File: config.mk
export PLATFORM = asap7
export DESIGN_NAME = axil_default_slave
export DESIGN_NICKNAME = d
export VERILOG_FILES = /design/src/rtl/axil_pkg.sv /design/src/rtl/axil_sat_counter.sv /design/src/rtl/axil_default_slave.sv
export SDC_FILE = /design/constraint.sdc
export NUM_CORES = 1
export LEC_CHECK = 0
export BUFFER_PORTS_ARGS = -buffer_cell BUFx3_ASAP7_75t_R
export CAP_MARGIN = 20
export CORE_UTILIZATION = 50
export CORNER = TC
export CTS_BUF_LIST = BUFx16f_ASAP7_75t_R
export DETAILED_ROUTE_END_ITERATION = 8
export GPL_ROUTABILITY_DRIVEN = 0
export GPL_TIMING_DRIVEN = 0
export MAX_ROUTING_LAYER = M5
export PLACE_DENSITY = 0.82
export SYNTH_ARGS = -nofsm -noshare
export SYNTH_HDL_FRONTEND = slang
export SYNTH_SLANG_ARGS = --single-unit
File: constraint.sdc
# times in ps, capacitances in fF
create_clock -name aclk -period 320 [get_ports aclk]
set_clock_uncertainty 10 [all_clocks]
set_input_delay 32 -clock aclk [delete_from_list [all_inputs] [get_ports aclk]]
set_output_delay 32 -clock aclk [all_outputs]
set_load 1 [all_outputs]
File: src/rtl/axil_pkg.sv
// Shared response codes and FSM state types for the AXI-Lite
// default (decode-error) slave.
package axil_pkg;

  localparam logic [1:0] RESP_OKAY   = 2'b00;
  localparam logic [1:0] RESP_EXOKAY = 2'b01;
  localparam logic [1:0] RESP_SLVERR = 2'b10;
  localparam logic [1:0] RESP_DECERR = 2'b11;

  typedef enum logic {
    W_IDLE,
    W_RESP
  } wr_state_t;

  typedef enum logic [1:0] {
    R_IDLE,
    R_ACK,
    R_RESP
  } rd_state_t;

endpackage

File: src/rtl/axil_sat_counter.sv
// Up-counter that sticks at all-ones instead of wrapping.
module axil_sat_counter #(
  parameter int WIDTH = 16
) (
  input  logic             aclk,
  input  logic             aresetn,
  input  logic             inc,
  output logic [WIDTH-1:0] cnt
);

  always_ff @(posedge aclk) begin
    if (!aresetn) begin
      cnt <= '0;
    end else if (inc && !(&cnt)) begin
      cnt <= cnt + 1'b1;
    end
  end

endmodule

File: src/rtl/axil_default_slave.sv
// Default slave: terminates unmapped AXI-Lite accesses with an error
// response and keeps debug counters / last-error address.
module axil_default_slave
  import axil_pkg::*;
#(
  parameter int                        AXI_DATA_WIDTH = 32,
  parameter int                        AXI_ADDR_WIDTH = 32,
  parameter logic [1:0]                RESP_CODE      = RESP_DECERR,
  parameter logic [AXI_DATA_WIDTH-1:0] RDATA_FILL     = '0,
  parameter int                        CNT_WIDTH      = 16
) (
  input  logic                      aclk,
  input  logic                      aresetn,
  input  logic                      slv_invalid_wr,
  input  logic                      slv_invalid_rd,
  input  logic [AXI_ADDR_WIDTH-1:0] s_axil_awaddr,
  input  logic                      s_axil_awvalid,
  output logic                      s_axil_awready,
  input  logic                      s_axil_wvalid,
  output logic                      s_axil_wready,
  output logic [1:0]                s_axil_bresp,
  output logic                      s_axil_bvalid,
  input  logic                      s_axil_bready,
  input  logic [AXI_ADDR_WIDTH-1:0] s_axil_araddr,
  input  logic                      s_axil_arvalid,
  output logic                      s_axil_arready,
  output logic [AXI_DATA_WIDTH-1:0] s_axil_rdata,
  output logic [1:0]                s_axil_rresp,
  output logic                      s_axil_rvalid,
  input  logic                      s_axil_rready,
  output logic [CNT_WIDTH-1:0]      err_wr_cnt,
  output logic [CNT_WIDTH-1:0]      err_rd_cnt,
  output logic [AXI_ADDR_WIDTH-1:0] last_err_addr,
  output logic                      last_err_wr,
  output logic                      err_irq
);

  wr_state_t wr_state_q, wr_state_d;
  logic aw_done_q, aw_done_d;
  logic w_done_q, w_done_d;
  logic awready_q, awready_d;
  logic wready_q, wready_d;
  logic bvalid_q, bvalid_d;
  logic [1:0] bresp_q, bresp_d;

  rd_state_t rd_state_q, rd_state_d;
  logic arready_q, arready_d;
  logic rvalid_q, rvalid_d;
  logic [AXI_DATA_WIDTH-1:0] rdata_q, rdata_d;
  logic [1:0] rresp_q, rresp_d;

  logic [AXI_ADDR_WIDTH-1:0] last_addr_q, last_addr_d;
  logic last_wr_q, last_wr_d;
  logic irq_q, irq_d;

  logic aw_hs, w_hs, b_hs, ar_acc, r_hs;

  assign aw_hs  = awready_q && s_axil_awvalid;
  assign w_hs   = wready_q && s_axil_wvalid;
  assign b_hs   = bvalid_q && s_axil_bready;
  assign ar_acc = (rd_state_q == R_ACK);
  assign r_hs   = rvalid_q && s_axil_rready;

  always_comb begin
    wr_state_d = wr_state_q;
    aw_done_d  = aw_done_q;
    w_done_d   = w_done_q;
    awready_d  = 1'b0;
    wready_d   = 1'b0;
    bvalid_d   = bvalid_q;
    bresp_d    = bresp_q;
    unique case (wr_state_q)
      W_IDLE: begin
        awready_d = s_axil_awvalid && slv_invalid_wr
                    && !aw_done_q && !awready_q;
        wready_d  = s_axil_wvalid && slv_invalid_wr
                    && !w_done_q && !wready_q;
        if (aw_hs) aw_done_d = 1'b1;
        if (w_hs)  w_done_d  = 1'b1;
        if (aw_done_q && w_done_q) begin
          wr_state_d = W_RESP;
          bvalid_d   = 1'b1;
          bresp_d    = RESP_CODE;
        end
      end
      W_RESP: begin
        if (b_hs) begin
          wr_state_d = W_IDLE;
          bvalid_d   = 1'b0;
          bresp_d    = RESP_OKAY;
          aw_done_d  = 1'b0;
          w_done_d   = 1'b0;
        end
      end
    endcase
  end

  // R_ACK assumes arvalid is held, so acceptance is unconditional there
  always_comb begin
    rd_state_d = rd_state_q;
    arready_d  = 1'b0;
    rvalid_d   = rvalid_q;
    rdata_d    = rdata_q;
    rresp_d    = rresp_q;
    unique case (rd_state_q)
      R_IDLE: begin
        if (s_axil_arvalid && slv_invalid_rd) begin
          arready_d  = 1'b1;
          rd_state_d = R_ACK;
        end
      end
      R_ACK: begin
        rvalid_d   = 1'b1;
        rdata_d    = RDATA_FILL;
        rresp_d    = RESP_CODE;
        rd_state_d = R_RESP;
      end
      R_RESP: begin
        if (r_hs) begin
          rvalid_d   = 1'b0;
          rdata_d    = '0;
          rresp_d    = RESP_OKAY;
          rd_state_d = R_IDLE;
        end
      end
      default: rd_state_d = R_IDLE;
    endcase
  end

  // Write acceptance wins a same-edge tie with a read
  always_comb begin
    last_addr_d = last_addr_q;
    last_wr_d   = last_wr_q;
    if (aw_hs) begin
      last_addr_d = s_axil_awaddr;
      last_wr_d   = 1'b1;
    end else if (ar_acc) begin
      last_addr_d = s_axil_araddr;
      last_wr_d   = 1'b0;
    end
    irq_d = aw_hs || ar_acc;
  end

  always_ff @(posedge aclk) begin
    if (!aresetn) begin
      wr_state_q  <= W_IDLE;
      aw_done_q   <= 1'b0;
      w_done_q    <= 1'b0;
      awready_q   <= 1'b0;
      wready_q    <= 1'b0;
      bvalid_q    <= 1'b0;
      bresp_q     <= RESP_OKAY;
      rd_state_q  <= R_IDLE;
      arready_q   <= 1'b0;
      rvalid_q    <= 1'b0;
      rdata_q     <= '0;
      rresp_q     <= RESP_OKAY;
      last_addr_q <= '0;
      last_wr_q   <= 1'b0;
      irq_q       <= 1'b0;
    end else begin
      wr_state_q  <= wr_state_d;
      aw_done_q   <= aw_done_d;
      w_done_q    <= w_done_d;
      awready_q   <= awready_d;
      wready_q    <= wready_d;
      bvalid_q    <= bvalid_d;
      bresp_q     <= bresp_d;
      rd_state_q  <= rd_state_d;
      arready_q   <= arready_d;
      rvalid_q    <= rvalid_d;
      rdata_q     <= rdata_d;
      rresp_q     <= rresp_d;
      last_addr_q <= last_addr_d;
      last_wr_q   <= last_wr_d;
      irq_q       <= irq_d;
    end
  end

  axil_sat_counter #(
    .WIDTH (CNT_WIDTH)
  ) u_wr_cnt (
    .aclk    (aclk),
    .aresetn (aresetn),
    .inc     (b_hs),
    .cnt     (err_wr_cnt)
  );

  axil_sat_counter #(
    .WIDTH (CNT_WIDTH)
  ) u_rd_cnt (
    .aclk    (aclk),
    .aresetn (aresetn),
    .inc     (r_hs),
    .cnt     (err_rd_cnt)
  );

  assign s_axil_awready = awready_q;
  assign s_axil_wready  = wready_q;
  assign s_axil_bvalid  = bvalid_q;
  assign s_axil_bresp   = bresp_q;
  assign s_axil_arready = arready_q;
  assign s_axil_rvalid  = rvalid_q;
  assign s_axil_rdata   = rdata_q;
  assign s_axil_rresp   = rresp_q;
  assign last_err_addr  = last_addr_q;
  assign last_err_wr    = last_wr_q;
  assign err_irq        = irq_q;

endmodule

# == Yosys cells after proc, flatten, opt, wreduce, memory -nomap -nowiden ==
# Cells that the tools add are included.
# word_totals
register_bits,112
input_bits,73
# op_classes
add_sub_neg,2
eq_ne,8
n_mux,26
n_bitwise,2
reduce_logical,33
# op_table
operator,count
2-to-1 mux 32 bit,3
case mux 32 bit (2 select lines),1
adder 16 x 1 -> 16 bit (second input constant),2
AND reduction 16 bit,2
logical AND 1 bit,14
AND reduction 2 bit,6
2-to-1 mux 1 bit,10
case mux 1 bit (2 select lines),5
2-to-1 mux 2 bit,4
!= test 2 bit (second input constant),4
case mux 2 bit (2 select lines),2
logical NOT 1 bit,6
case mux 2 bit (3 select lines),1
!= test 2 x 1 -> 1 bit (second input constant),2
nonzero test 2 bit,2
equality test 2 x 1 -> 1 bit (second input constant),1
equality test 2 bit (second input constant),1
logical NOT 2 bit,1
NOT 1 bit,2
OR reduction 2 bit,1
logical OR 1 bit,1

# == Depth between registers and ports, before layout ==
# Gate-level depths: netlist (run 1).
# depth
ltp_word,3
mapped_depth,6
ltp_nobuf,4

# == By module ==
# From an unflattened synthesis (run 1), not the netlist that was laid out.
# hier_totals
cells_unflattened,514
hier_area_um2,61.280
# modules_own_cells
mod,instances,cells_each,area_each_um2
axil_default_slave,1,302,34.569
axil_sat_counter,2,106,13.355

# == Worst setup path before layout (run 1) ==
# OpenSTA, ideal clock, no wires.
# synth_timing
kind,reg-to-reg
start,register u_wr_cnt.cnt[7]
end,register u_wr_cnt.cnt[10]
setup_ps,6.8
t_arrival_ps,258.8
setup_slack_ps,44.4
stages_incl_launch_ff,5
n_path_buf,0
synth_period_minus_slack_ps,275.6
path_cell_list,DFFHQNx1 > OR4x1 > OR5x1 > OR4x1 > OA211x2
# synth_between
elab_chain_cells,3
word_cells_on_any_way,4
# synth_rtl
element,line_no,rtl
"start, declared",axil_sat_counter.sv:8,output logic [WIDTH-1:0] cnt
"start signal, assigned",axil_sat_counter.sv:15,cnt <= cnt + 1'b1;
branches (longest 3 deep; another with adder 16 x 1 -> 16 bit),n/a,
# Parallel ways; which one is timed is not known.
# A chain may end at the register's enable or synchronous reset.

# == Worst setup path in the final report (run 1) ==
# layout_timing
start,register u_wr_cnt.cnt[2]
end,register u_wr_cnt.cnt[10]
# Same word-level chain as after synthesis.

==> results.md, run 1 <==
- Synth top area share: 36.9%
- Die ar.: 168 sq um
- Post-Syn Area: about 60 sq um
- Post-Route WL: 1440 um
- Int Power: 0.000572 W
- Starting Density: 51.0%
- Nets: 773
- Fin area: 80.1 sq um
- Port bufs: between 100 and 150
- YS warnings: 1
- Tmin final: 295 ps
- Length of the first detailed-routing pass in iterations: 4
- Final ANT Viol Nets: 0
- Dominant synthesized flop cell: DFFHQNx1
- Count leader, synth: INVx1
- Yosys reg bits: 76
- RSZ-0062 raised after global routing: no
- CTS tree: built
- Diode count: 0
- Clock root buffer: BUFx16f
- Site Rows: 40
- CP required: 352 ps
- First-pass GRT wire length: 2270 um
- Clock power frac: 42.4%
- Worst Path Arrival: between 300 and 400 ps
- Slew headroom: 76.1%
- Congestion Overflow GR: 0
- FMAX: 3.39 GHz
- Top cell type by total area after synthesis: DFFHQNx1
- Largest net degree at the start of global routing: 13
- Multi-input combinational cell area: 29.6 sq um
- I/O pin cnt: between 150 and 200
- Critical path launch point type: flop
- Total power: around 0.00075 W
- Final setup TNS: 0 ps
- Critical Setup Path Class: flop to flop
- # setup viols final: 0
- Hold_ws: 9.87 ps
- Post-Layout Cell Count: between 700 and 800
- Worst vdd ir: 0.00721 V
- Share of cells above drive strength 1: between 40 and 50%
- Pwr Density: roughly 9300 nW/um^2
- Async SR Flop Fraction: 0%
- Clk buf depth: 2
- Crit share post-route: 92.2%
- Postcts setup bufs: 0
- Via count: 5221
- Syn avg cell area: roughly 0.12 sq um
- Area grow syn2layout: 33.4%
- Post-synthesis cell count: 508
- Clock Latency Late Sink: 48 ps
- Status: finished, final reports clean
- CTS clk-pin slew, worst paths: 11 ps
- Switching Fraction: 23.6%
- Power share of the combinational group: between 10% and 20%
- Die Ht: 13.0 um
- Register area share after synthesis: 36.9%
- DP Wirelength: roughly 1100 um
- DP Area: 76.5 sq um
- Final Max Slew Viols: 0
- Routed len/inst: 1.84 um
- Placed Cells incl. Taps: 765
- DR DRC count: 0
- Seq pwr share: approximately two fifths
- Max-cap viol count: 0
- Fill cell instance count of the final layout: 623
- LEAKAGE: 81.2 nW
- Vias in the first global route: just over 5000
- Reg area: roughly 22 sq um
- Worst slew pin tran: approximately 77 ps
- CTS Buf Count: 9
- GR Util All Layers: a little over an eighth
- Ranking of synthesized cells by area: DFFHQNx1, OA211x2, BUFx2
- # H-tree levels: 3
- Initial drt markers: 122
- Vias per cell: 6.65
- Placeable Area: 118 sq um
- CP max FO: 6
- Netlist cell types: 28
- HP Class: input port to flop
- Top cells by count, synth: INVx1, DFFHQNx1, BUFx2
- Die Wd: 13.0 um
- Final hold violation count: 0
- Sink Count: between 70 and 80
- Crit path capture type: flop
- Net Sw Power: 0.000177 W
==> through the flow <==
| step | util, % | setup slack (ps) |
|---|---|---|
| 2_1_floorplan | - | 44.4 |
| 6_report | 68.0 | 24.8 |
| 5_1_grt | 68.0 | 20.3 |
| 3_3_place_gp | 64.9 | 31.9 |
| 4_1_cts | 67.9 | 26.1 |
| 3_5_place_dp | 64.9 | 31.2 |
==> worst paths after layout <==
| check | from | to | slack, ps | depth (start not counted) |
|---|---|---|---|---|
| worst max-delay path | u_wr_cnt.cnt[2] | u_wr_cnt.cnt[10] | 25 | 4 |
| worst min-delay path | s_axil_wvalid | s_axil_wready | 10 | 3 |
| worst max register to register | u_wr_cnt.cnt[2] | u_wr_cnt.cnt[10] | 25 | 4 |
| worst min register to register | s_axil_wready | s_axil_wready | 48 | 1 |
==> flip-flops by register name (all words and copies together), names as in the netlist <==
| signal | count |
|---|---|
| err_irq | 1 |
| s_axil_bresp | 1 |
| u_rd_cnt.cnt | 16 |
| s_axil_awready | 1 |
| last_err_wr | 1 |
| s_axil_rresp | 1 |
| aw_done_q | 1 |
| s_axil_wready | 1 |
| last_err_addr | 32 |
| rd_state_q | 2 |
| w_done_q | 1 |
| wr_state_q | 1 |
| u_wr_cnt.cnt | 16 |
| s_axil_arready | 1 |
==> critical path: stages (launching register included) <==
cell and delay (ps):
DFFHQNx1 63, OR4x1 58, OR5x1 69, OR4x1 49
OA211x2 39
==> area by class of cell <==
class                           count  share of cell area, %
Clock buffer                        9                   3.60
Buffer                             65                   5.91
Sequential cell                    76                   27.7
Tie cell                           32                   1.75
Multi-Input combinational cell    287                   37.0
Inverter                           79                   4.31
Clock inverter                      7                  0.546
Tap cell                           80                   2.91
Timing Repair Buffer              150                   16.3
==> placed cells by master (no fill, tap or decap), types with 5 or more instances in the layout <==
cell,n
BUFx3,146
INVx1,80
DFFHQNx1,76
BUFx2,69
AND3x1,43
OA21x2,43
OA211x2,43
OR3x1,42
TIELOx1,32
OR4x1,22
AO21x1,13
NOR2x1,12
AND2x2,9
NOR3x1,9
OAI21x1,9
BUFx16f,9
AND5x1,7
OR2x2,6
NAND2x1,6
AND4x1,5
==> power by group through the flow <==
stage	logic, W	registers [W]	clock network, W
final	0.000121	0.000310	0.000317
after global routing	0.000127	0.000310	0.000329
after CTS	0.000121	0.000310	0.000320
after detailed placement	0.000120	0.000316	0
after global placement	0.000119	0.000316	0
after floorplan	0.0000738	0.000315	0
==> layer usage <==
metal	global-route usage, %	share of wire (%)	routed length, um
M7	-	0	0
M6	-	0	0
M5	4.45	8.0	116
M4	3.80	11	158
M3	19.7	45	652
M2	22.0	36	513
==> what timing repair did <==
item,CTS,global route
hold endpoints to repair,3,1
resized for setup,0,0
hold buffers,3,1
==> cells by family (layout without fill, tap and decap cells) <==
group	after synthesis	count (layout)	synth area share [%]
and+or+nand+nor	166	166	26.6
DFF	76	76	36.9
buffers and inverters	144	310	13.6
AOI/OAI and AO/OA	121	121	22.8
other	1	32	0.0729
Power figures use the tool's default switching activity.
==> run 2, diff against run 1 <==
--- a/config.mk
+++ b/config.mk
@@ -13,7 +13,6 @@
 export DETAILED_ROUTE_END_ITERATION = 8
 export GPL_ROUTABILITY_DRIVEN = 0
 export GPL_TIMING_DRIVEN = 0
-export MAX_ROUTING_LAYER = M5
 export PLACE_DENSITY = 0.82
 export SYNTH_ARGS = -nofsm -noshare
 export SYNTH_HDL_FRONTEND = slang
==> results.md, run 2 (synthesized netlist as in run 1, its figures left out) <==
- Status: finished, final reports clean
- Postcts setup bufs: 0 (unchanged)
- Worst setup path end: u_wr_cnt.cnt[10]
- Worst r2r dst: u_wr_cnt.cnt[10]
- LEAKAGE: 81.2 nW (unchanged)
- Vias in the first global route: 5126 (-0.43%)
- Congestion Overflow GR: 0 (unchanged)
- Pwr Density: 9350 nW/um^2 (about the same)
- Die Wd: 13.0 um (unchanged)
- Length of the first detailed-routing pass in iterations: 4 (unchanged)
- HP Class: input port to flop
- Seq pwr share: 41.4% (about the same)
- Worst r2r src: u_wr_cnt.cnt[7]
- M3 routed WL: 668 um (+2.5%)
- Die ar.: 168 sq um (unchanged)
- # H-tree levels: 3 (unchanged)
- # setup viols final: 0 (unchanged)
- Final setup TNS: 0 ps (unchanged)
- Int Power: 0.000572 W (about the same)
- Routed len/inst: 1.84 um (about the same)
- Share of cells above drive strength 1: 47.4% (unchanged)
- Crit path capture type: flop
- FMAX: 3.38 GHz (-0.25%)
- Clock Latency Late Sink: 49 ps (about the same)
- Fin area: 80.1 sq um (unchanged)
- Area grow syn2layout: 33.4% (unchanged)
- Commonest non-fill, non-tap cell in the layout: BUFx3
- CP max FO: 5 (-1)
- Placeable Area: 118 sq um (unchanged)
- Via count: 5268 (+0.90%)
- Switching Fraction: 23.6% (+0.059 points)
- M4 routed WL: 174 um (+10%)
- Worst hold stages: 3 (unchanged)
- Max FFs per register: 32 (unchanged)
- Dpl ws: 31.2 ps (+0.0239 ps)
- Initial drt markers: 114 (-6.6%)
- Crit. Startpoint: u_wr_cnt.cnt[7]
- Sink Count: 76 (unchanged)
- Tmin final: 296 ps (+0.727 ps)
- Post-Layout Cell Count: 785 (unchanged)
- DP Area: 76.5 sq um (unchanged)
- DR DRC count: 0 (unchanged)
- RSZ-0062 raised after global routing: no
- Crit share post-route: 92.5% (+0.23 points)
- First-pass GRT wire length: 2270 um (+0.13%)
- Nets: 773 (unchanged)
- Worst slew pin tran: 77.0 ps (+0.509 ps)
- Worst vdd ir: 0.00723 V (+0.26%)
- Clock power frac: 42.5% (about the same)
- Placed Cells incl. Taps: 765 (unchanged)
- I/O pin cnt: 180 (unchanged)
- Fill cell instance count of the final layout: 623 (unchanged)
- Max-cap viol count: 0 (unchanged)
- Post-Route WL: 1440 um (about the same)
- Critical Setup Path Class: flop to flop
- Net Sw Power: 0.000177 W (+0.31%)
- M2 Wirelength: 496 um (-3.3%)
- Reg2Reg Depth: 4 (unchanged)
- DP Wirelength: 1150 um (unchanged)
- Final hold violation count: 0 (unchanged)
- CTS tree: built
- CTS clk-pin slew, worst paths: 11 ps (about the same)
- Clk buf depth: 2 (unchanged)
- Reg-to-reg setup timing slack: 24 ps (about the same)
- Site Rows: 40 (unchanged)
- Vias per cell: 6.71 (+0.90%)
- Clock root buffer: BUFx16f
- Finished Core Util: 68.0% (unchanged)
- CTS Buf Count: 9 (unchanged)
- Diode count: 0 (unchanged)
- Critical path launch point type: flop
- Slew headroom: 75.9% (-0.16 points)
- GR Util All Layers: 10.2% (-3.1 points)
- Largest net degree at the start of global routing: 13 (unchanged)
- Die Ht: 13.0 um (unchanged)
- Power share of the combinational group: 16.1% (about the same)
- Final Max Slew Viols: 0 (unchanged)
- CP required: 352 ps (about the same)
- Starting Density: 51.0% (unchanged)
- Port bufs: 146 (unchanged)
- Final ANT Viol Nets: 0 (unchanged)
- Worst Path Arrival: 328 ps (about the same)
- Worst setup margin: 24.1 ps (-0.727 ps)
- Most frequent cells in the layout: BUFx3, INVx1, DFFHQNx1
## run 2: cell counts in the layout (fill, tap and decap cells not counted)
Identical to the previous run, type by type.
## run 2: area by class of cell
class                   count  area, sq um  share of cell area (%)
plain buffers              65         4.74                    5.91
flip-flops and latches     76         22.2                    27.7
well taps                  80         2.33                    2.91
repair buffers            150         13.1                    16.3
clock inverters             7        0.437                   0.546
inverters                  79         3.46                    4.31
multi-input cells         287         29.6                    37.0
clock buffers               9         2.89                    3.60
tie cells                  32         1.40                    1.75
## run 2: worst min-delay path by stage
stage / end / slack [ps] / from
after global placement: s_axil_wready / 44 / s_axil_wvalid
after global routing: s_axil_wready / 9 / s_axil_wvalid
after CTS: rd_state_q[0] / 0.6 / slv_invalid_rd
after detailed placement: s_axil_wready / 44 / s_axil_wvalid
final: s_axil_wready / 10 / s_axil_wvalid
after floorplan: s_axil_wready / 26 / s_axil_wvalid
## run 2: worst max-delay path: stages, from the launching register on
cell and delay, ps:
DFFHQNx1 67, OR4x1 56, OR5x1 68, OR4x1 48, OA211x2 38
## run 2: routing by layer
layer  vias to the layer above  track usage [%]  part of all wire (%)
M2                        2673             21.6                    34
M3                         380             20.1                    46
M6                           0                0                     0
M1                        2090                -                     -
M5                           0             3.93                   7.1
M7                           -                0                     0
M4                         125             4.36                    12
## run 2: timing repair
action | in CTS | in global routing
gates resized for setup | 0 | 0
hold buffers | 3 | 1
endpoints found under the hold margin | 3 | 1
## run 2: power by group through the flow
stage,registers [W],clock network (W),logic [W]
6_report,0.000310,0.000318,0.000121
5_1_grt,0.000310,0.000330,0.000127
4_1_cts,0.000310,0.000320,0.000121
3_5_place_dp,0.000316,0,0.000120
3_3_place_gp,0.000316,0,0.000119
2_1_floorplan,0.000315,0,0.0000738
## run 2: stage by stage
| step | power (W) | hold slack [ps] |
|---|---|---|
| 2_1_floorplan | 0.000389 | 25.6 |
| 3_3_place_gp | 0.000435 | 43.6 |
| 3_5_place_dp | 0.000436 | 44.3 |
| 4_1_cts | 0.000750 | 0.617 |
| 5_1_grt | 0.000767 | 9.25 |
| 6_report | 0.000749 | 9.83 |
